This design was run with modified .lib files in place of the original ASAP7 PDK's. Gate delays, capacitances and power were changed (see the excerpt below), so these are not the results of the original ASAP7. The PDK's .lef, .gds and wire RC files are unchanged.

File: src/rtl/vip_pkg.sv
`default_nettype none
// ============================================================================
//  Module      : vip_pkg
//  Description : Shared widths, reader state encoding and the frame-size
//                helper for the video input pipeline blocks.
//  Revision    : 1.0 - initial release
// ============================================================================
package vip_pkg;

  localparam int c_dwidth = 24;  // packed {R,G,B} pixel
  localparam int c_awidth = 22;  // pixel-memory word address
  localparam int c_gwidth = 11;  // width / height / frame count
  localparam int c_twidth = 33;  // holds width*height*num_frame

  typedef enum logic [1:0] {
    IDLE  = 2'd0,
    READ  = 2'd1,
    DRAIN = 2'd2
  } reader_state_t;

  // Total pixel reads needed for a job.
  function automatic logic [c_twidth-1:0] total_pixels(
    input logic [c_gwidth-1:0] w,
    input logic [c_gwidth-1:0] h,
    input logic [c_gwidth-1:0] n
  );
    return c_twidth'(w) * c_twidth'(h) * c_twidth'(n);
  endfunction

endpackage
`default_nettype wire

File: src/rtl/image_scan_counter.sv
`default_nettype none
// ============================================================================
//  Module      : image_scan_counter
//  Description : Tracks x / y / frame position of pixels written downstream
//                and generates start-of-frame and end-of-line markers.
//  Revision    : 1.0 - initial release
// ============================================================================
module image_scan_counter
  import vip_pkg::*;
(
  input  logic                clock,
  input  logic                reset,
  input  logic                clear,
  input  logic                advance,
  input  logic [c_gwidth-1:0] width,
  input  logic [c_gwidth-1:0] height,
  input  logic [c_gwidth-1:0] num_frame,
  output logic                sof,
  output logic                eol,
  output logic                last_pixel,
  output logic [c_gwidth-1:0] frame_cnt
);

  logic [c_gwidth-1:0] r_x;
  logic [c_gwidth-1:0] r_y;
  logic [c_gwidth-1:0] r_frame;
  logic                w_x_end;
  logic                w_y_end;

  assign w_x_end    = (r_x == width - c_gwidth'(1));
  assign w_y_end    = (r_y == height - c_gwidth'(1));
  assign sof        = advance && (r_x == '0) && (r_y == '0);
  assign eol        = advance && w_x_end;
  assign last_pixel = w_x_end && w_y_end && (r_frame == num_frame - c_gwidth'(1));
  assign frame_cnt  = r_frame;

  // Raster position advances by one pixel on every downstream write.
  always_ff @(posedge clock or posedge reset) begin
    if (reset) begin
      r_x     <= '0;
      r_y     <= '0;
      r_frame <= '0;
    end else if (clear) begin
      r_x     <= '0;
      r_y     <= '0;
      r_frame <= '0;
    end else if (advance) begin
      if (w_x_end) begin
        r_x <= '0;
        if (w_y_end) begin
          r_y     <= '0;
          r_frame <= r_frame + c_gwidth'(1);
        end else begin
          r_y <= r_y + c_gwidth'(1);
        end
      end else begin
        r_x <= r_x + c_gwidth'(1);
      end
    end
  end

endmodule
`default_nettype wire

File: src/rtl/image_reader.sv
`default_nettype none
// ============================================================================
//  Module      : image_reader
//  Description : Streams num_frame frames of width x height pixels from a
//                linear pixel memory into a downstream FIFO, one pixel per
//                cycle, with a single-entry hold register absorbing the read
//                that returns while the FIFO is full.
//  Revision    : 1.0 - initial release
// ============================================================================
module image_reader
  import vip_pkg::*;
#(
  parameter int DWIDTH = c_dwidth,
  parameter int AWIDTH = c_awidth
) (
  input  logic                clock,
  input  logic                reset,
  input  logic [c_gwidth-1:0] width,
  input  logic [c_gwidth-1:0] height,
  input  logic [c_gwidth-1:0] num_frame,
  input  logic                start,
  output logic                mem_rden,
  output logic [AWIDTH-1:0]   mem_addr,
  input  logic [DWIDTH-1:0]   mem_rdata,
  output logic                fifo_wrreq,
  output logic [DWIDTH-1:0]   fifo_data,
  input  logic                fifo_full,
  output logic                out_sof,
  output logic                out_eol,
  output logic                busy,
  output logic                done,
  output logic [c_gwidth-1:0] frame_cnt
);

  reader_state_t       r_state;
  logic [c_gwidth-1:0] r_width;
  logic [c_gwidth-1:0] r_height;
  logic [c_gwidth-1:0] r_num_frame;
  logic [c_twidth-1:0] r_reads_left;
  logic [AWIDTH-1:0]   r_mem_addr;
  logic                r_rd_pending;
  logic                r_hold_valid;
  logic [DWIDTH-1:0]   r_hold_data;
  logic                r_busy;
  logic                r_done;

  logic                w_start_zero;
  logic                w_start_ok;
  logic                w_issue;
  logic                w_write;
  logic                w_last_pixel;

  assign w_start_zero = (width == '0) || (height == '0) || (num_frame == '0);
  assign w_start_ok   = (r_state == IDLE) && start && !w_start_zero;

  // A read may only go out when its data is guaranteed a home next cycle:
  // FIFO not full now and the hold register free.
  assign w_issue = (r_state == READ) && (r_reads_left != '0) && !fifo_full && !r_hold_valid;

  // Held data and freshly returned data are never present together.
  assign w_write = !fifo_full && (r_hold_valid || r_rd_pending);

  assign mem_rden   = w_issue;
  assign mem_addr   = r_mem_addr;
  assign fifo_wrreq = w_write;
  assign fifo_data  = r_hold_valid ? r_hold_data : (r_rd_pending ? mem_rdata : '0);
  assign busy       = r_busy;
  assign done       = r_done;

  // Job control: accept start, issue reads, wait for the final write.
  always_ff @(posedge clock or posedge reset) begin
    if (reset) begin
      r_state      <= IDLE;
      r_width      <= '0;
      r_height     <= '0;
      r_num_frame  <= '0;
      r_reads_left <= '0;
      r_mem_addr   <= '0;
      r_busy       <= 1'b0;
      r_done       <= 1'b0;
    end else begin
      r_done <= 1'b0;
      case (r_state)
        IDLE: begin
          if (start) begin
            if (w_start_zero) begin
              r_done <= 1'b1;
            end else begin
              r_width      <= width;
              r_height     <= height;
              r_num_frame  <= num_frame;
              r_reads_left <= total_pixels(width, height, num_frame);
              r_mem_addr   <= '0;
              r_busy       <= 1'b1;
              r_state      <= READ;
            end
          end
        end
        READ: begin
          if (w_issue) begin
            r_mem_addr   <= r_mem_addr + AWIDTH'(1);
            r_reads_left <= r_reads_left - c_twidth'(1);
            if (r_reads_left == c_twidth'(1)) begin
              r_state <= DRAIN;
            end
          end
        end
        DRAIN: begin
          if (w_write && w_last_pixel) begin
            r_busy  <= 1'b0;
            r_done  <= 1'b1;
            r_state <= IDLE;
          end
        end
        default: r_state <= IDLE;
      endcase
    end
  end

  // Track the in-flight read and park its data when the FIFO is full.
  always_ff @(posedge clock or posedge reset) begin
    if (reset) begin
      r_rd_pending <= 1'b0;
      r_hold_valid <= 1'b0;
      r_hold_data  <= '0;
    end else begin
      r_rd_pending <= w_issue;
      if (r_rd_pending && fifo_full) begin
        r_hold_valid <= 1'b1;
        r_hold_data  <= mem_rdata;
      end else if (r_hold_valid && !fifo_full) begin
        r_hold_valid <= 1'b0;
      end
    end
  end

  image_scan_counter u_scan (
    .clock      (clock),
    .reset      (reset),
    .clear      (w_start_ok),
    .advance    (w_write),
    .width      (r_width),
    .height     (r_height),
    .num_frame  (r_num_frame),
    .sof        (out_sof),
    .eol        (out_eol),
    .last_pixel (w_last_pixel),
    .frame_cnt  (frame_cnt)
  );

endmodule
`default_nettype wire

File: config.mk
export PLATFORM = asap7
export DESIGN_NAME = image_reader
export DESIGN_NICKNAME = d
export VERILOG_FILES = /design/src/rtl/vip_pkg.sv /design/src/rtl/image_scan_counter.sv /design/src/rtl/image_reader.sv
export SDC_FILE = /design/constraint.sdc
export NUM_CORES = 1
export LEC_CHECK = 0
export BUFFER_PORTS_ARGS = -buffer_cell BUFx4_ASAP7_75t_R
export CORE_UTILIZATION = 44
export CORNER = TC
export CTS_CLUSTER_SIZE = 16
export DETAILED_ROUTE_END_ITERATION = 10
export PLACE_DENSITY = 0.6
export SYNTH_ARGS = -nofsm -noshare
export SYNTH_HDL_FRONTEND = slang
export SYNTH_SLANG_ARGS = --single-unit
export TC_NLDM_LIB_FILES = /design/modified/asap7sc7p5t_AO_RVT_TT_nldm_211120.lib /design/modified/asap7sc7p5t_INVBUF_RVT_TT_nldm_220122.lib /design/modified/asap7sc7p5t_OA_RVT_TT_nldm_211120.lib /design/modified/asap7sc7p5t_SIMPLE_RVT_TT_nldm_211120.lib /design/modified/asap7sc7p5t_SEQ_RVT_TT_nldm_220123.lib
File: constraint.sdc
# times in ps, capacitances in fF
create_clock -name clock -period 1623 [get_ports clock]
set_clock_uncertainty 20 [all_clocks]
set_input_delay 324.6 -clock clock [delete_from_list [all_inputs] [get_ports clock]]
set_output_delay 324.6 -clock clock [all_outputs]
set_load 10 [all_outputs]
File: asap7_excerpts/config.mk
# Some lines of asap7/config.mk
# A value set with ?= is a default, which the design's own settings replace.
export DONT_USE_CELLS          = *x1p*_ASAP7* *xp*_ASAP7*
export DONT_USE_CELLS          += SDF* ICG*
export IO_PLACER_H             ?= M4
export IO_PLACER_V             ?= M5
export MIN_ROUTING_LAYER       ?= M2
export MIN_CLK_ROUTING_LAYER   ?= M4
export MAX_ROUTING_LAYER       ?= M7
File: asap7_excerpts/tech.lef
# Some lines of asap7/lef/asap7_tech_1x_201209.lef
LAYER M1
  TYPE ROUTING ;
  DIRECTION VERTICAL ;
  PITCH 0.036 ;
  WIDTH 0.018 ;
END M1
LAYER M2
  TYPE ROUTING ;
  DIRECTION HORIZONTAL ;
  WIDTH 0.018 ;
  PITCH 0.045 0.036 ;
END M2
LAYER M3
  TYPE ROUTING ;
  DIRECTION VERTICAL ;
  PITCH 0.036 ;
  WIDTH 0.018 ;
END M3
LAYER M4
  TYPE ROUTING ;
  DIRECTION HORIZONTAL ;
  PITCH 0.048 ;
  WIDTH 0.024 ;
END M4
LAYER M5
  TYPE ROUTING ;
  DIRECTION VERTICAL ;
  PITCH 0.048 ;
  WIDTH 0.024 ;
END M5
LAYER M6
  TYPE ROUTING ;
  DIRECTION HORIZONTAL ;
  PITCH 0.064 ;
  WIDTH 0.032 ;
END M6
LAYER M7
  TYPE ROUTING ;
  DIRECTION VERTICAL ;
  PITCH 0.064 ;
  WIDTH 0.032 ;
  TYPE ROUTING ;
  DIRECTION VERTICAL ;
END M7
# Some lines of asap7/lef/asap7sc7p5t_28_R_1x_220121a.lef
SITE asap7sc7p5t
  CLASS CORE ;
  SIZE 0.054 BY 0.270 ;
END asap7sc7p5t
File: asap7_excerpts/setRC.tcl
# Some lines of asap7/setRC.tcl
# kohm/um and fF/um, for estimates until the routed wires are extracted.
set_layer_rc -layer M2 -resistance 4.62311E-02 -capacitance 1.84542E-01
set_layer_rc -layer M3 -resistance 3.63251E-02 -capacitance 1.53955E-01
set_layer_rc -layer M4 -resistance 2.03083E-02 -capacitance 1.89434E-01
set_layer_rc -layer M5 -resistance 1.93005E-02 -capacitance 1.71593E-01
set_layer_rc -layer M6 -resistance 1.18619E-02 -capacitance 1.76146E-01
set_layer_rc -layer M7 -resistance 1.25311E-02 -capacitance 1.47030E-01
set_wire_rc -signal -resistance 3.23151E-02 -capacitance 1.73323E-01
set_wire_rc -clock -resistance 5.13971E-02 -capacitance 1.44549E-01
File: asap7_excerpts/modified/cells.lib
/* modified .lib (not the original values) */
/* Excerpt of the modified library that the flow read. It holds, for a selection of cell families,
   the type with the most total area after synthesis (run 1). Some cells of the worst setup path
   after synthesis (run 1) are included. Delay tables are given for some arcs of that path, cut to
   the rows and columns near its slews and loads. Of an arc's conditions, only those that set its
   delay on the path are kept. The other tables are samples, cut to their first index points. All
   files have the units and conditions of the first. Everything else is left out. */
/* /design/modified/asap7sc7p5t_AO_RVT_TT_nldm_211120.lib (modified) */
library (asap7sc7p5t_AO_RVT_TT_nldm_211120) {
  delay_model : table_lookup;
  capacitive_load_unit (1,ff);
  leakage_power_unit : "1pW";
  time_unit : "1ps";
  voltage_unit : "1V";
  input_threshold_pct_fall : 50;
  input_threshold_pct_rise : 50;
  nom_voltage : 0.7;
  output_threshold_pct_fall : 50;
  output_threshold_pct_rise : 50;
  slew_lower_threshold_pct_fall : 10;
  slew_lower_threshold_pct_rise : 10;
  slew_upper_threshold_pct_fall : 90;
  slew_upper_threshold_pct_rise : 90;
  lu_table_template (delay_template_7x7_x1) {
    variable_1 : input_net_transition;
    variable_2 : total_output_net_capacitance;
  }
  cell (AO21x1_ASAP7_75t_R) {
    area : 0.08748;
    leakage_power () {
      value : 63.0932;
    }
    pin (Y) {
      direction : output;
      function : "(A1 * A2) + (B)";
      timing () {
        related_pin : "A2";
        timing_sense : positive_unate;
        timing_type : combinational;
        cell_rise (delay_template_7x7_x1) {
          index_1 ("10, 20, 40, 80");
          index_2 ("0.72, 1.44, 2.88");
          values ( \
            "17.2294, 20.3264, 25.9726", \
            "19.9497, 23.0354, 28.7059", \
            "23.7201, 26.8871, 32.7028", \
            "28.9404, 32.1534, 37.9187" \
          );
        }
      }
    }
    pin (A1) {
      direction : input;
      capacitance : 0.589387;
    }
    pin (A2) {
      direction : input;
      capacitance : 0.604221;
    }
    pin (B) {
      direction : input;
      capacitance : 0.604981;
    }
  }
}
/* /design/modified/asap7sc7p5t_INVBUF_RVT_TT_nldm_220122.lib (modified) */
library (asap7sc7p5t_INVBUF_RVT_TT_nldm_211120) {
  lu_table_template (delay_template_7x7_x1) {
    variable_1 : input_net_transition;
    variable_2 : total_output_net_capacitance;
  }
  cell (BUFx2_ASAP7_75t_R) {
    area : 0.0729;
    leakage_power () {
      value : 66.8487;
    }
    pin (Y) {
      direction : output;
      function : "A";
      timing () {
        related_pin : "A";
        timing_sense : positive_unate;
        timing_type : combinational;
        cell_rise (delay_template_7x7_x1) {
          index_1 ("5, 10, 20, 40");
          index_2 ("2.88, 5.76");
          values ( \
            "19.0601, 24.6836", \
            "20.6677, 26.3942", \
            "23.729, 29.3276", \
            "28.8672, 34.5243" \
          );
        }
      }
    }
    pin (A) {
      direction : input;
      capacitance : 0.523593;
    }
  }
  cell (INVx1_ASAP7_75t_R) {
    area : 0.04374;
    leakage_power () {
      value : 29.6721;
    }
    pin (Y) {
      direction : output;
      function : "!A";
      timing () {
        related_pin : "A";
        timing_sense : negative_unate;
        timing_type : combinational;
        cell_fall (delay_template_7x7_x1) {
          index_1 ("20, 40, 80");
          index_2 ("1.44, 2.88");
          values ( \
            "12.1706, 16.7455", \
            "16.2186, 22.3707", \
            "21.5833, 30.2089" \
          );
        }
      }
    }
    pin (A) {
      direction : input;
      capacitance : 0.657124;
    }
  }
}
/* /design/modified/asap7sc7p5t_OA_RVT_TT_nldm_211120.lib (modified) */
library (asap7sc7p5t_OA_RVT_TT_nldm_211120) {
  lu_table_template (delay_template_7x7_x1) {
    variable_1 : input_net_transition;
    variable_2 : total_output_net_capacitance;
  }
  cell (OA21x2_ASAP7_75t_R) {
    area : 0.10206;
    leakage_power () {
      value : 117.363;
    }
    pin (Y) {
      direction : output;
      function : "(A1 * B) + (A2 * B)";
      timing () {
        related_pin : "A1";
        timing_sense : positive_unate;
        timing_type : combinational;
        cell_rise (delay_template_7x7_x1) {
          index_1 ("10, 20, 40");
          index_2 ("1.44, 2.88, 5.76");
          values ( \
            "13.531, 15.7361, 19.5614", \
            "15.5117, 17.6834, 21.5154", \
            "18.8524, 21.0711, 24.8928" \
          );
        }
      }
    }
    pin (A1) {
      direction : input;
      capacitance : 0.460388;
    }
    pin (A2) {
      direction : input;
      capacitance : 0.48546;
    }
    pin (B) {
      direction : input;
      capacitance : 0.475303;
    }
  }
}
/* /design/modified/asap7sc7p5t_SIMPLE_RVT_TT_nldm_211120.lib (modified) */
library (asap7sc7p5t_SIMPLE_RVT_TT_nldm_211120) {
  lu_table_template (delay_template_7x7_x1) {
    variable_1 : input_net_transition;
    variable_2 : total_output_net_capacitance;
  }
  power_lut_template (power_template_7x7_x1) {
    variable_1 : input_transition_time;
    variable_2 : total_output_net_capacitance;
  }
  cell (AND2x2_ASAP7_75t_R) {
    area : 0.08748;
    leakage_power () {
      value : 74.893;
    }
    pin (Y) {
      direction : output;
      function : "(A * B)";
      timing () {
        related_pin : "A";
        timing_sense : positive_unate;
        timing_type : combinational;
        cell_rise (delay_template_7x7_x1) {
          index_1 ("5, 10, 20");
          index_2 ("1.44, 2.88, 5.76");
          values ( \
            "20.7989, 24.6342, 31.2977", \
            "22.0954, 25.9191, 32.6082", \
            "24.5663, 28.3835, 35.0556" \
          );
        }
      }
      internal_power () {
        related_pin : "B";
        rise_power (power_template_7x7_x1) {
          index_1 ("5, 10");
          index_2 ("1.44, 2.88");
          values ( \
            "0.23463, 0.245252", \
            "0.230098, 0.240604" \
          );
        }
      }
    }
    pin (A) {
      direction : input;
      capacitance : 0.45916;
    }
    pin (B) {
      direction : input;
      capacitance : 0.500006;
    }
  }
  cell (FAx1_ASAP7_75t_R) {
    area : 0.20412;
    leakage_power () {
      value : 165.507;
    }
    pin (CON) {
      direction : output;
      function : "(!A * !B) + (!A * !CI) + (!B * !CI)";
      timing () {
        related_pin : "A";
        timing_sense : negative_unate;
        timing_type : combinational;
        when : "(!B * CI)";
        cell_fall (delay_template_7x7_x1) {
          index_1 ("5, 10");
          index_2 ("0.72, 1.44, 2.88");
          values ( \
            "13.2638, 17.0555, 24.566", \
            "14.5628, 18.3582, 25.8801" \
          );
        }
      }
      internal_power () {
        related_pin : "CI";
        when : "(!A * B)";
        rise_power (power_template_7x7_x1) {
          index_1 ("5, 10, 20");
          index_2 ("0.72, 1.44");
          values ( \
            "0.275963, 0.277035", \
            "0.274011, 0.274955", \
            "0.268055, 0.270916" \
          );
        }
      }
    }
    pin (SN) {
      direction : output;
      function : "(A * B * !CI) + (A * !B * CI) + (!A * B * CI) + (!A * !B * !CI)";
    }
    pin (A) {
      direction : input;
      capacitance : 1.93658;
    }
    pin (B) {
      direction : input;
      capacitance : 2.11651;
    }
    pin (CI) {
      direction : input;
      capacitance : 1.58413;
    }
  }
  cell (NAND2x1_ASAP7_75t_R) {
    area : 0.08748;
    leakage_power () {
      value : 52.0042;
    }
    pin (Y) {
      direction : output;
      function : "(!A) + (!B)";
      timing () {
        related_pin : "A";
        timing_sense : negative_unate;
        timing_type : combinational;
        cell_rise (delay_template_7x7_x1) {
          index_1 ("5, 10, 20");
          index_2 ("0.72, 1.44, 2.88");
          values ( \
            "7.36774, 9.47232, 13.5772", \
            "8.58567, 10.7593, 14.8505", \
            "11.183, 13.3157, 17.4576" \
          );
        }
      }
    }
    pin (A) {
      direction : input;
      capacitance : 0.841656;
    }
    pin (B) {
      direction : input;
      capacitance : 0.841781;
    }
  }
  cell (NOR2x1_ASAP7_75t_R) {
    area : 0.08748;
    leakage_power () {
      value : 50.8789;
    }
    pin (Y) {
      direction : output;
      function : "(!A * !B)";
      timing () {
        related_pin : "A";
        timing_sense : negative_unate;
        timing_type : combinational;
        cell_rise (delay_template_7x7_x1) {
          index_1 ("5, 10, 20");
          index_2 ("0.72, 1.44, 2.88");
          values ( \
            "9.11622, 11.872, 17.301", \
            "10.5931, 13.3707, 18.8279", \
            "12.938, 16.0287, 21.5152" \
          );
        }
      }
    }
    pin (A) {
      direction : input;
      capacitance : 0.881197;
    }
    pin (B) {
      direction : input;
      capacitance : 0.895118;
    }
  }
  cell (OR3x1_ASAP7_75t_R) {
    area : 0.08748;
    leakage_power () {
      value : 49.3933;
    }
    pin (Y) {
      direction : output;
      function : "(A) + (B) + (C)";
      timing () {
        related_pin : "B";
        timing_sense : positive_unate;
        timing_type : combinational;
        cell_rise (delay_template_7x7_x1) {
          index_1 ("10, 20");
          index_2 ("0.72, 1.44, 2.88");
          values ( \
            "12.4512, 14.9061, 19.5782", \
            "14.8771, 17.349, 22.0329" \
          );
        }
      }
    }
    pin (A) {
      direction : input;
      capacitance : 0.680235;
    }
    pin (B) {
      direction : input;
      capacitance : 0.636021;
    }
    pin (C) {
      direction : input;
      capacitance : 0.63635;
    }
  }
  cell (TIEHIx1_ASAP7_75t_R) {
    area : 0.04374;
    leakage_power () {
      value : 0.780381;
    }
    pin (H) {
      direction : output;
      function : "1";
    }
  }
  cell (XNOR2x2_ASAP7_75t_R) {
    area : 0.16038;
    leakage_power () {
      value : 184.499;
    }
    pin (Y) {
      direction : output;
      function : "(A * B) + (!A * !B)";
    }
    pin (A) {
      direction : input;
      capacitance : 0.787851;
    }
    pin (B) {
      direction : input;
      capacitance : 0.761682;
    }
  }
  cell (XOR2x2_ASAP7_75t_R) {
    area : 0.16038;
    pin (Y) {
      direction : output;
      function : "(A * !B) + (!A * B)";
      timing () {
        related_pin : "A";
        timing_sense : negative_unate;
        timing_type : combinational;
        when : "B";
        cell_rise (delay_template_7x7_x1) {
          index_1 ("20, 40, 80");
          index_2 ("1.44, 2.88, 5.76");
          values ( \
            "23.7146, 26.1238, 30.2904", \
            "27.0307, 29.4639, 33.6336", \
            "31.8188, 34.2392, 38.4014" \
          );
        }
      }
    }
    pin (A) {
      direction : input;
      capacitance : 0.745878;
    }
    pin (B) {
      direction : input;
      capacitance : 0.787345;
    }
  }
}
/* /design/modified/asap7sc7p5t_SEQ_RVT_TT_nldm_220123.lib (modified) */
library (asap7sc7p5t_SEQ_RVT_TT_nldm_220123) {
  lu_table_template (delay_template_7x7) {
    variable_1 : input_net_transition;
    variable_2 : total_output_net_capacitance;
  }
  power_lut_template (passive_power_template_7x1) {
    variable_1 : input_transition_time;
  }
  cell (DFFASRHQNx1_ASAP7_75t_R) {
    area : 0.37908;
    leakage_power () {
      value : 141.392;
    }
    pin (QN) {
      direction : output;
      function : "IQN";
      timing () {
        related_pin : "CLK";
        timing_sense : non_unate;
        timing_type : rising_edge;
        cell_rise (delay_template_7x7) {
          index_1 ("5, 10");
          index_2 ("0.72, 1.44");
          values ( \
            "34.8745, 38.4014", \
            "36.0473, 39.573" \
          );
        }
      }
    }
    pin (CLK) {
      direction : input;
      capacitance : 0.486044;
      internal_power () {
        when : "(!D * !RESETN * !SETN * !QN)";
        rise_power (passive_power_template_7x1) {
          index_1 ("5, 10");
          values ( \
            "0.437903, 0.433137" \
          );
        }
      }
    }
    pin (D) {
      direction : input;
      capacitance : 0.589763;
    }
    pin (RESETN) {
      direction : input;
      capacitance : 0.776779;
    }
    pin (SETN) {
      direction : input;
      capacitance : 1.13342;
    }
    ff (IQN,IQNN) {
      clear : "!SETN";
      clocked_on : "CLK";
      next_state : "!D";
      preset : "!RESETN";
    }
  }
}
# results with the modified .lib
Word level (Yosys, flattened, before mapping)

Cells that the tools add are included.

Logic and storage cells: 112
Bits in latches: 0
Memories kept: 0
Bits in registers: 151
Memory bits (read-only): 0
Memory bits (writable): 0
Input port bits: 61

Multiplexer cells: 37
Multipliers: 2
Reductions and logical operators: 39
Equal/unequal tests: 11
Bitwise gates (word level): 1
Shift operators: 0
Div/mod/pow operators: 0
Add/subtract/negate cells: 8
Order comparisons: 0

Operators by type and width:

| kind                                                 | number |
|---|---|
| 2-to-1 mux 11 bit                                    | 11 |
| 2-to-1 mux 33 bit                                    | 3 |
| 2-to-1 mux 22 bit                                    | 3 |
| case mux 33 bit (2 select lines)                     | 1 |
| logical NOT 11 bit                                   | 5 |
| 2-to-1 mux 24 bit                                    | 2 |
| case mux 22 bit (2 select lines)                     | 1 |
| adder 11 x 1 -> 11 bit, second input constant        | 3 |
| equality test 11 bit                                 | 3 |
| equality test 33 x 1 -> 1 bit, second input constant | 1 |
| multiplier 22 x 11 -> 33 bit                         | 1 |
| nonzero test 33 bit                                  | 1 |
| subtractor 11 x 1 -> 11 bit, second input constant   | 3 |
| subtractor 33 x 1 -> 33 bit, second input constant   | 1 |
| adder 22 x 1 -> 22 bit, second input constant        | 1 |
| multiplier 11 x 11 -> 22 bit                         | 1 |
| logical AND 1 bit                                    | 14 |
| nonzero test 2 bit                                   | 6 |
| 2-to-1 mux 2 bit                                     | 5 |
| 2-to-1 mux 1 bit                                     | 8 |
| inequality test 2 bit, second input constant         | 4 |
| AND reduction 4 bit                                  | 2 |
| case mux 2 bit (3 select lines)                      | 1 |
| AND reduction 3 bit                                  | 2 |
| other kinds (10)                                     | 15 |

Longest topological paths before layout

Gate-level depths: netlist (run 1).

Depth after elaboration: 7
Gate-level depth with buffers: 43
Depth with buffers taken out: 40

Hierarchy

A second synthesis (run 1) with hierarchy kept.

Cell total of the unflattened synthesis: 2553
Area, all modules: 303.614 um^2

Modules (own cells, without submodules):

| module             | cells an instance | instances | area an instance (um^2) |
|---|---|---|---|
| image_reader       | 2209              | 1         | 257.410 |
| image_scan_counter | 344               | 1         | 46.204 |

Worst setup path after synthesis (run 1)

No wires, ideal clock.

Path type: input to register
From: input width[0]
To: register r_reads_left[31]
Buffers on the path: 3
Path slack: 139.9 ps
Stages on the path: 42
Arrival: 1450.7 ps
Cell sequence: BUFx2 BUFx2 AND2x2 FAx1 INVx1 AND2x2 FAx1 XOR2x2 FAx1 INVx1 FAx1 INVx1 FAx1 MAJx2 AO21x1 AO21x1 AOI211x1 OAI21x1 [... 6 more ...] FAx1 INVx1 FAx1 INVx1 FAx1 INVx1 FAx1 AND2x2 OR3x1 AND3x1 AO21x1 AND5x1 OA21x2 AO22x1 OR3x1 AO21x1 AND5x1 OA21x2

Word-level cells in the longest chain between the ends: 5
Elaborated cells between the ends (all ways): 10

Ends and longest elaborated chain:

| what                                                                    | line                                   | RTL |
|---|---|---|
| from (decl)                                                             | image_reader.sv:18                     | `input logic [c_gwidth-1:0] width,` |
| multiplier 11 x 11 -> 22 bit or logical NOT 11 bit (tied branches)      | vip_pkg.sv:27, image_reader.sv:53      |  |
| multiplier 22 x 11 -> 33 bit or logical OR 1 bit (tied branches)        | vip_pkg.sv:27, image_reader.sv:53      |  |
| 2-to-1 mux 33 bit or logical OR 1 bit (tied branches)                   | image_reader.sv:86, image_reader.sv:53 |  |
| 2-to-1 mux 33 bit or inequality test 2 bit (tied branches)              | --                                     |  |
| case mux 33 bit (2 select lines) or AND reduction 4 bit (tied branches) | --                                     |  |
| to (signal assigned)                                                    | image_reader.sv:92                     | `r_reads_left <= total_pixels(width, height, num_frame);` |
| to (signal assigned)                                                    | image_reader.sv:102                    | `r_reads_left <= r_reads_left - c_twidth'(1);` |
| to (decl)                                                               | image_reader.sv:39                     | `logic [c_twidth-1:0] r_reads_left;` |

Parallel ways exist; a longest one is shown, timed or not. The select of a mux whose other input is x is not followed.
A chain may end at the register's enable or synchronous reset.

Final worst setup path (run 1)

From: input width[4]
To: register r_reads_left[31]

The elaborated chain is that of the path after synthesis.

Use of the excerpt's cells after synthesis (run 1)

Instances and area:

| cell type                     | number | area (um^2) |
|---|---|---|
| DFFASRHQNx1                   | 151    | 57.241 |
| FAx1                          | 256    | 52.255 |
| AND2x2                        | 314    | 27.469 |
| XNOR2x2                       | 134    | 21.491 |
| INVx1                         | 476    | 20.820 |
| NAND2x1                       | 191    | 16.709 |
| OA21x2                        | 112    | 11.431 |
| AO21x1                        | 128    | 11.197 |
| XOR2x2                        | 69     | 11.066 |
| BUFx2                         | 128    | 9.331 |
| NOR2x1                        | 53     | 4.636 |
| OR3x1                         | 44     | 3.849 |
| TIEHIx1                       | 1      | 0.044 |
| types not in the excerpt (30) | 417    | 48.391 |
| all cells                     | 2474   | 295.930 |

Cell delays on the worst setup path before layout (run 1)

No wires, ideal clock.

Path type: input to register
Input arrival: 324.6 ps

Arcs:

| cell type         | pins      | edge in and out | input transition (ps) | fanout | load capacitance (fF) | cell delay (ps) | arrival at the output (ps) |
|---|---|---|---|---|---|---|---|
| BUFx2             | A to Y    | rise to rise    | 0.0                   | 10     | 5.15                  | 21.8            | 346.4 |
| BUFx2             | A to Y    | rise to rise    | 24.4                  | 10     | 5.41                  | 29.8            | 376.2 |
| AND2x2            | B to Y    | rise to rise    | 25.7                  | 1      | 2.12                  | 28.9            | 405.1 |
| FAx1              | B to SN   | rise to fall    | 15.9                  | 2      | 1.44                  | 48.5            | 453.6 |
| INVx1             | A to Y    | fall to rise    | 34.4                  | 1      | 0.46                  | 11.7            | 465.3 |
| AND2x2            | A to Y    | rise to rise    | 12.7                  | 1      | 2.12                  | 24.6            | 489.8 |
| FAx1              | B to SN   | rise to fall    | 15.7                  | 2      | 1.63                  | 51.5            | 541.4 |
| XOR2x2            | A to Y    | fall to rise    | 37.2                  | 1      | 1.93                  | 27.4            | 568.8 |
| FAx1              | A to CON  | rise to fall    | 9.8                   | 2      | 1.13                  | 16.7            | 585.4 |
| FAx1              | CON to SN | fall to rise    | 26.2                  | 1      | 0.66                  | 15.9            | 601.4 |
| INVx1             | A to Y    | rise to fall    | 30.8                  | 1      | 2.12                  | 16.9            | 618.3 |
| FAx1              | B to CON  | fall to rise    | 19.2                  | 3      | 1.51                  | 28.2            | 646.5 |
| [... 19 more ...] | --        | --              | --                    | --     | --                    | --              | -- |
| FAx1              | B to SN   | rise to rise    | 21.7                  | 4      | 2.93                  | 70.1            | 1179.2 |
| AND2x2            | B to Y    | rise to rise    | 81.6                  | 3      | 2.14                  | 40.2            | 1219.4 |
| OR3x1             | B to Y    | rise to rise    | 17.8                  | 1      | 0.52                  | 13.7            | 1233.0 |
| AND3x1            | C to Y    | rise to rise    | 6.7                   | 3      | 2.05                  | 31.9            | 1264.9 |
| AO21x1            | A2 to Y   | rise to rise    | 25.3                  | 2      | 1.29                  | 23.4            | 1288.3 |
| AND5x1            | D to Y    | rise to rise    | 15.1                  | 1      | 0.45                  | 42.9            | 1331.2 |
| OA21x2            | A1 to Y   | rise to rise    | 15.4                  | 3      | 2.29                  | 15.9            | 1347.1 |
| AO22x1            | A1 to Y   | rise to rise    | 9.5                   | 2      | 1.15                  | 23.0            | 1370.2 |
| OR3x1             | B to Y    | rise to rise    | 15.3                  | 1      | 0.60                  | 13.3            | 1383.5 |
| AO21x1            | B to Y    | rise to rise    | 7.2                   | 1      | 0.44                  | 12.5            | 1396.0 |
| AND5x1            | D to Y    | rise to rise    | 8.7                   | 1      | 0.48                  | 41.8            | 1437.8 |
| OA21x2            | A2 to Y   | rise to rise    | 15.6                  | 1      | 0.59                  | 12.9            | 1450.7 |

Arrival: 1450.7 ps
Data required time: 1590.6 ps
Path slack: 139.9 ps

# results with the modified .lib
==> impl_metrics.tcl, run 1 <==
set metrics [dict create \
    cts_max_level 4 \
    cp-end-kind "register" \
    grtUsageTotal_pct 9.51 \
    relSlewSlack_pct 16.1 \
    cts_tree "built" \
    yosys_warnings 1 \
    start_util_pct 44.6 \
    fin_crit_ps 1464 \
    drive_gt1_share_pct 34.0 \
    ant_nets 0 \
    rsz0062_at_grt "false" \
    worst_path_most_repeated_cell "FAx1" \
    overflow 0 \
    grt_max_degree 84 \
    finalSetupTns_ps 0 \
    multiInputGateArea_um2 208 \
    clk_path_buf_depth 2 \
    synth-compound-area-share_pct 15.2 \
    rows 95 \
    worstSkewPairLatency_ps 77 \
    synthXorXnorAreaFrac_pct 11.2 \
    finalHoldViolCount 0 \
    cts.sinks 151 \
    cp-start-kind "input port" \
    cts_buffers 17 \
    m2_length_mm 2.38 \
    cts_setup_buffers 0 \
    dp_hpwl_mm 4.77 \
    cp_max_fo 14 \
    first_pass_iters 4 \
    syn-instance-count 2474 \
    hold-worst-slack_ps 17.9 \
    r2r_cells 10 \
    top_layer "M5" \
    fill_cells 3555 \
    wire_per_inst_um 2.09 \
    outcome "finished, final reports clean" \
    gp_congestion 0.559 \
    dp_slack_ps 84.1 \
    io_pins 124 \
    m3WireLength_mm 3.13 \
    timing.final.crit_share_pct 90.2 \
    yosys_register_bits 151 \
    regArea_um2 57.2 \
    synth_area_um2 296 \
    arrival_ps 1501 \
    worst_slack_ps 159 \
    fp.dieW_um 27.9 \
    hold_path.class "reg2reg" \
    synth_comb_area_leader "simple AND/OR/NAND/NOR gates" \
    ctsResizeCount 0 \
    path_clk_slew_ps 12 \
    grt_pass1_wl_mm 9.96 \
    grt_pass1_vias 19800 \
    die_area_um2 780 \
    cap_violations 0 \
    insertedDiodeCount 0 \
    drc 0 \
    max_stage_delay_ps 97 \
    postSynthAreaPerCell_um2 0.120 \
    required_ps 1660 \
    worst_slew_pin_slew_ps 269 \
    drt_iter0_markers 508 \
    wirelength_mm 6.03 \
    yosysSeqAreaShare_pct 19.3 \
    fmax_ghz 0.683 \
    vias_per_cell 7.08 \
    fp.dieH_um 27.9 \
    yosys_most_used_dff "DFFASRHQNx1" \
    vias 20500 \
    synthArstFlopShare_pct 100 \
    ys_types 43 \
    synth-simple-area-share_pct 24.7 \
    crit_type "in2reg" \
    cts_root_buf "BUFx8" \
    postCtsHoldBufs 0 \
    portBuffers 123 \
    core_area_um2 663 \
    maxSlewViolCount 0 \
    wl_m4_um 443 \
    synth_adder_area_share_pct 19.3 \
    slowest_stage "FAx1" \
    min_path_cells 1 \
    areaGrowthSynthToFinish_pct 8.00 \
    nNetsFinal 2958 \
    setup_viol 0 \
]
## cell usage in the layout, fill, tap and decap left out, types with 28 or more instances in the layout
cell type      n
AND2x2       314
AND3x1        77
AND4x1        28
AO21x1       128
AO22x1        29
BUFx4        123
DFFASRHQNx1  151
FAx1         256
INVx1        475
MAJx2         36
NAND2x1      191
NOR2x1        53
OA21x2       112
OAI21x1       45
OR2x2         36
OR3x1         44
TIEHIx1      151
XNOR2x2      134
XOR2x2        69
## metrics by stage
| stage | std cells | cell area [um^2] | utilization [%] |
|---|---|---|---|
| 6_report | 2892 | 320 | 48.2 |
| 5_1_grt | 2892 | 320 | 48.2 |
| 3_3_place_gp | 2860 | 313 | 47.2 |
| 3_5_place_dp | 2860 | 313 | 47.2 |
| 4_1_cts | 2892 | 320 | 48.2 |
| 2_1_floorplan | 2624 | 302 | - |
## synth_stat cells (all sizes together) (18+ instances only)
master / instances / area, um^2
BUF: 131 / 9.71
OR2: 36 / 3.15
FA: 256 / 52.3
AND2: 315 / 27.6
OR3: 44 / 3.85
MAJ: 36 / 4.72
AND4: 29 / 2.97
OA21: 112 / 11.4
XOR2: 69 / 11.1
AOI21: 22 / 2.57
AO21: 128 / 11.2
OAI21: 45 / 5.25
NOR2: 53 / 4.64
INV: 476 / 20.8
XNOR2: 138 / 22.2
OR4: 27 / 2.76
AO32: 18 / 2.10
AO22: 29 / 3.81
AND3: 79 / 6.94
DFFASRHQN: 151 / 57.2
NAND2: 191 / 16.7
## critical path, delay by kind of cell
kind	cells	cell delay (ps)
simple gates	9	242
xor+xnor	3	92
buf+inv	9	170
fa+ha+maj	10	469
compound gates	9	188
## metal layers
layer  track usage (%)  vias to the layer above
M7                   0                        -
M6                   0                        0
M5                1.47                        0
M4                1.56                       70
M3                19.9                      972
M2                23.2                    12000
M1                   -                     7385
## flip-flops by register name, indices dropped and copies added (netlist names)
register / flops
r_reads_left: 33
r_hold_data: 24
mem_addr: 22
r_height: 11
r_num_frame: 11
r_width: 11
u_scan.frame_cnt: 11
u_scan.r_x: 11
u_scan.r_y: 11
r_state: 2
busy: 1
done: 1
r_hold_valid: 1
r_rd_pending: 1
## logic make-up after synthesis
group	after synthesis
adders and majority gates	292
other	1
and+or+nand+nor	805
buffers and inverters	607
DFF	151
xor gates and xnor gates	207
AOI/OAI and AO/OA	411
## cell type report
class / instances / share of cell area, %
Clock buffer: 21 / 1.77
Clock inverter: 11 / 0.347
Inverter: 476 / 6.53
Multi-Input combinational cell: 1715 / 65.1
Sequential cell: 151 / 17.9
Tap cell: 238 / 2.17
Tie cell: 151 / 2.07
Timing Repair Buffer: 129 / 4.09
## final timing paths
kind | startpoint | to | slack, ps
max | width[4] | r_reads_left[31] | 159
min | r_reads_left[6] | r_reads_left[6] | 18
max reg2reg | r_state[1] | u_scan.frame_cnt[10] | 1058
min reg2reg | r_reads_left[6] | r_reads_left[6] | 18
max in group asynchronous | reset | u_scan.frame_cnt[6] | 1155
min in group asynchronous | reset | mem_addr[20] | 264
Power of run 1 is not shown: default switching activity piles up to over one toggle a cycle in this logic, so the estimate is an artifact.
==> inputs of run 2 (changes only) <==
- REMOVE_ABC_BUFFERS: unset -> 1
# results with the modified .lib
==> impl_metrics.tcl, run 2 (same netlist as run 1, synthesis figures left out) <==
set metrics [dict create \
    worst_slack_ps 159 \
    grt_max_degree 100 \
    overflow 0 \
    portBuffers 123 \
    drc 0 \
    nNetsFinal 2959 \
    max_stage_delay_ps 98 \
    worstSkewPairLatency_ps 81 \
    grtUsageTotal_pct 9.52 \
    insertedDiodeCount 0 \
    ctsResizeCount 0 \
    vias 20400 \
    drt_iter0_markers 565 \
    grt_pass1_vias 19700 \
    final_cell_mix "475 x INVx1, 314 x AND2x2, 256 x FAx1, 191 x NAND2x1" \
    fin_crit_ps 1464 \
    worst_path_most_repeated_cell "FAx1" \
    top_register "r_reads_left" \
    m2_length_mm 2.44 \
    cts.sinks 151 \
    first_pass_iters 6 \
    cts_root_buf "BUFx8" \
    cp-start-kind "input port" \
    wl_m4_um 418 \
    rows 95 \
    cp_max_fo 14 \
    clk_path_buf_depth 2 \
    r2r_slack_ps 1069 \
    cp-end-kind "register" \
    die_area_um2 780 \
    timing.final.crit_share_pct 90.2 \
    setup_viol 0 \
    wirelength_mm 6.05 \
    vias_per_cell 7.06 \
    outcome "finished, final reports clean" \
    cts_buffers 17 \
    dp_slack_ps 83.9 \
    worst_slew_pin_slew_ps 205 \
    start_util_pct 44.6 \
    final_common_cell "INVx1" \
    cap_violations 0 \
    cts_setup_buffers 0 \
    finalHoldViolCount 0 \
    final_area_um2 320 \
    slowest_stage "FAx1" \
    ant_nets 0 \
    fp.dieH_um 27.9 \
    gp_congestion 0.564 \
    grt_pass1_wl_mm 9.91 \
    drive_gt1_share_pct 34.0 \
    fill_cells 3609 \
    areaGrowthSynthToFinish_pct 8.10 \
    io_pins 124 \
    fmax_ghz 0.683 \
    crit_type "in2reg" \
    finalSetupTns_ps 0 \
    required_ps 1660 \
    m3WireLength_mm 3.10 \
    relSlewSlack_pct 36.0 \
    fp.dieW_um 27.9 \
    top_layer "M5" \
    wire_per_inst_um 2.09 \
    core_area_um2 663 \
    postCtsHoldBufs 0 \
    rsz0062_at_grt "false" \
    dp_hpwl_mm 4.74 \
    path_clk_slew_ps 12 \
    arrival_ps 1501 \
    fin_util_pct 48.2 \
    maxSlewViolCount 0 \
    cts_max_level 4 \
    cts_tree "built" \
    place_area_um2 313 \
    largest_register_ff_count 33 \
    hold_path.class "reg2reg" \
]
[run 2: final cells by class]
cell class	count	area, um^2	area share [%]
clock inverter	12	1.36	0.424
tap	238	6.94	2.17
inverter	476	20.9	6.52
tie	151	6.60	2.06
timing repair buffer	130	13.2	4.13
sequential	151	57.2	17.9
multi-input combinational	1715	208	65.1
clock buffer	20	5.57	1.74
[run 2: worst paths after layout]
check,startpoint,end,cells after the start
hold / removal,busy,busy,1
setup reg to reg,r_state[1],u_scan.frame_cnt[10],10
min in group asynchronous,reset,mem_addr[7],2
max in group asynchronous,reset,r_height[9],3
setup / recovery,width[4],r_reads_left[31],40
hold reg to reg,busy,busy,1
[run 2: routing by layer]
layer | GRT usage (%) | vias to the layer above
M4 | 1.73 | 69
M5 | 1.59 | 0
M2 | 23.4 | 12000
M1 | - | 7387
M7 | 0 | -
M3 | 19.6 | 950
M6 | 0 | 0
[run 2: through the flow]
stage	cells	hold WS [ps]
after detailed placement	2861	16.7
after global routing	2893	17.0
final	2893	16.1
after global placement	2861	16.5
after CTS	2893	16.5
after floorplan	2493	14.8
[run 2: worst max-delay path: cells and delay by family]
family	cells	cell delay [ps]
XOR/XNOR	3	93
adder cells (fa/ha/maj)	10	475
AND/OR/NAND/NOR	9	240
buffers and inverters	9	172
AO/OA/AOI/OAI	9	188
Power of run 2 is left out for the same reason.
==> inputs of run 3 (changes only) <==
- ABC_AREA: unset -> 1
- CORE_UTILIZATION: 44 -> 60
- PLACE_DENSITY: 0.6 -> 0.77
- clock period: 1623 -> 1440 ps (I/O delays scaled with it)
# results with the modified .lib
==> impl_metrics.tcl, run 3 <==
set metrics [dict create \
    vias_per_cell 6.80 \
    worst_slew_pin_slew_ps 213 \
    worstHoldStart "mem_addr[13]" \
    hold_path.class "reg2reg" \
    cp-startpoint "width[0]" \
    crit_type "in2reg" \
    cp_max_fo 17 \
    areaGrowthSynthToFinish_pct 7.66 \
    drc 0 \
    clk_path_buf_depth 2 \
    portBuffers 123 \
    fp.dieW_um 24.9 \
    yosys_register_bits 151 \
    largest_register_ff_count 33 \
    grtUsageTotal_pct 12.2 \
    ant_nets 0 \
    fp.dieH_um 24.9 \
    synth_top_area_share_pct 18.2 \
    finalSetupTns_ps 0 \
    grt_max_degree 89 \
    ctsResizeCount 0 \
    rows 84 \
    timing.final.crit_share_pct 93.1 \
    fin_crit_ps 1341 \
    yosysTopAreaCell "DFFASRHQNx1" \
    r2r_end "mem_addr[10]" \
    cp-start-kind "input port" \
    rsz0062_at_grt "false" \
    r2r_slack_ps 971 \
    yosys-top-cells-count "742 x INVx1, 433 x NAND2x1, 267 x NOR2x1" \
    postSynthAreaPerCell_um2 0.112 \
    top_register "r_reads_left" \
    final_common_cell "INVx1" \
    gr-usage-m2_pct 27.6 \
    syn-instance-count 2816 \
    synth_area_um2 314 \
    grt_pass1_wl_mm 9.97 \
    yosysMostFrequentCell "INVx1" \
    cp-end-kind "register" \
    use_m4_pct 2.42 \
    nNetsFinal 3326 \
    cts_tree "built" \
    yosysSeqAreaShare_pct 18.2 \
    arrival_ps 1375 \
    first_pass_iters 4 \
    finalHoldViolCount 0 \
    grt-busiest-layer "M2" \
    regToRegStartpoint "r_state[1]" \
    postCtsHoldBufs 0 \
    start_util_pct 60.6 \
    drive_gt1_share_pct 18.6 \
    gp_congestion 0.634 \
    max_stage_delay_ps 129 \
    die_area_um2 619 \
    m3_usage_pct 26.9 \
    cts_max_level 4 \
    worst_slack_ps 98.7 \
    worstSkewPairLatency_ps 81 \
    place_area_um2 331 \
    fmax_ghz 0.746 \
    fin_util_pct 65.3 \
    wirelength_mm 6.00 \
    setup_viol 0 \
    r2r_cells 10 \
    yosys_warnings 1 \
    cts_buffers 17 \
    m3WireLength_mm 3.27 \
    relSlewSlack_pct 33.3 \
    drt_iter0_markers 430 \
    overflow 0 \
    required_ps 1474 \
    wire_per_inst_um 1.88 \
    dp_hpwl_mm 4.81 \
    grt_pass1_vias 20800 \
    slowest_stage "FAx1" \
    final_cell_mix "741 x INVx1, 433 x NAND2x1, 267 x NOR2x1, 256 x FAx1, 173 x XOR2x2" \
    cts.sinks 151 \
    path_clk_slew_ps 13 \
    yosys_most_used_dff "DFFASRHQNx1" \
    cts_root_buf "BUFx8" \
    maxSlewViolCount 0 \
    synthArstFlopShare_pct 100 \
    core_area_um2 518 \
    io_pins 124 \
    final_area_um2 338 \
    insertedDiodeCount 0 \
    ys_types 43 \
    wl_m4_um 615 \
    dp_slack_ps 31.5 \
    worst_path_most_repeated_cell "INVx1" \
    outcome "finished, final reports clean" \
    m2_length_mm 2.02 \
    min_path_cells 1 \
    holdPathEnd "mem_addr[13]" \
    cap_violations 0 \
    synthTopCellsByArea "DFFASRHQNx1 18%, FAx1 17%, NAND2x1 12%" \
    vias 21700 \
    cts_setup_buffers 0 \
]
==> run 3: per-stage QoR <==
step	instances	hold slack, ps
final	3190	18.6
after CTS	3190	18.9
after global placement	3158	18.5
after detailed placement	3158	19.1
after global routing	3190	20.3
after floorplan	2860	17.4
==> run 3: how the worst max path moves through the flow <==
stage / to / cells after the start
4_1_cts: r_reads_left[19] / 41
2_1_floorplan: r_reads_left[19] / 37
6_report: r_reads_left[19] / 41
5_1_grt: r_reads_left[31] / 46
3_3_place_gp: r_reads_left[31] / 46
3_5_place_dp: r_reads_left[31] / 46
==> run 3: cells by family after synthesis <==
family,Yosys count,share of synthesized area (%)
compound gates,405,13.9
simple gates,928,26.9
flops,151,18.2
buf+inv,856,13.1
other cells,1,0.0139
xor+xnor,219,11.2
fa+ha+maj,256,16.6
==> run 3: critical path, delay by kind of cell <==
kind | cells | cell delay [ps]
adder cells (fa/ha/maj) | 11 | 517
AO/OA/AOI/OAI | 7 | 122
XOR/XNOR | 2 | 43
buffers and inverters | 13 | 274
AND/OR/NAND/NOR | 8 | 120
==> run 3: cell type report <==
type                            instances  area [um^2]
Inverter                              750         33.0
Clock buffer                           21         5.77
Timing Repair Buffer                  130         13.2
Multi-Input combinational cell       1808          216
Sequential cell                       151         57.2
Tie cell                              151         6.60
Fill cell                            2782          180
Clock inverter                         11         1.69
Tap cell                              168         4.90
==> run 3: layer usage <==
| metal | part of all wire (%) | vias up |
|---|---|---|
| M7 | 0 | - |
| M6 | 0 | 0 |
| M5 | 1.6 | 0 |
| M4 | 10 | 113 |
| M3 | 54 | 1311 |
| M2 | 34 | 12300 |
| M1 | - | 8020 |
Power of run 3 is left out for the same reason.
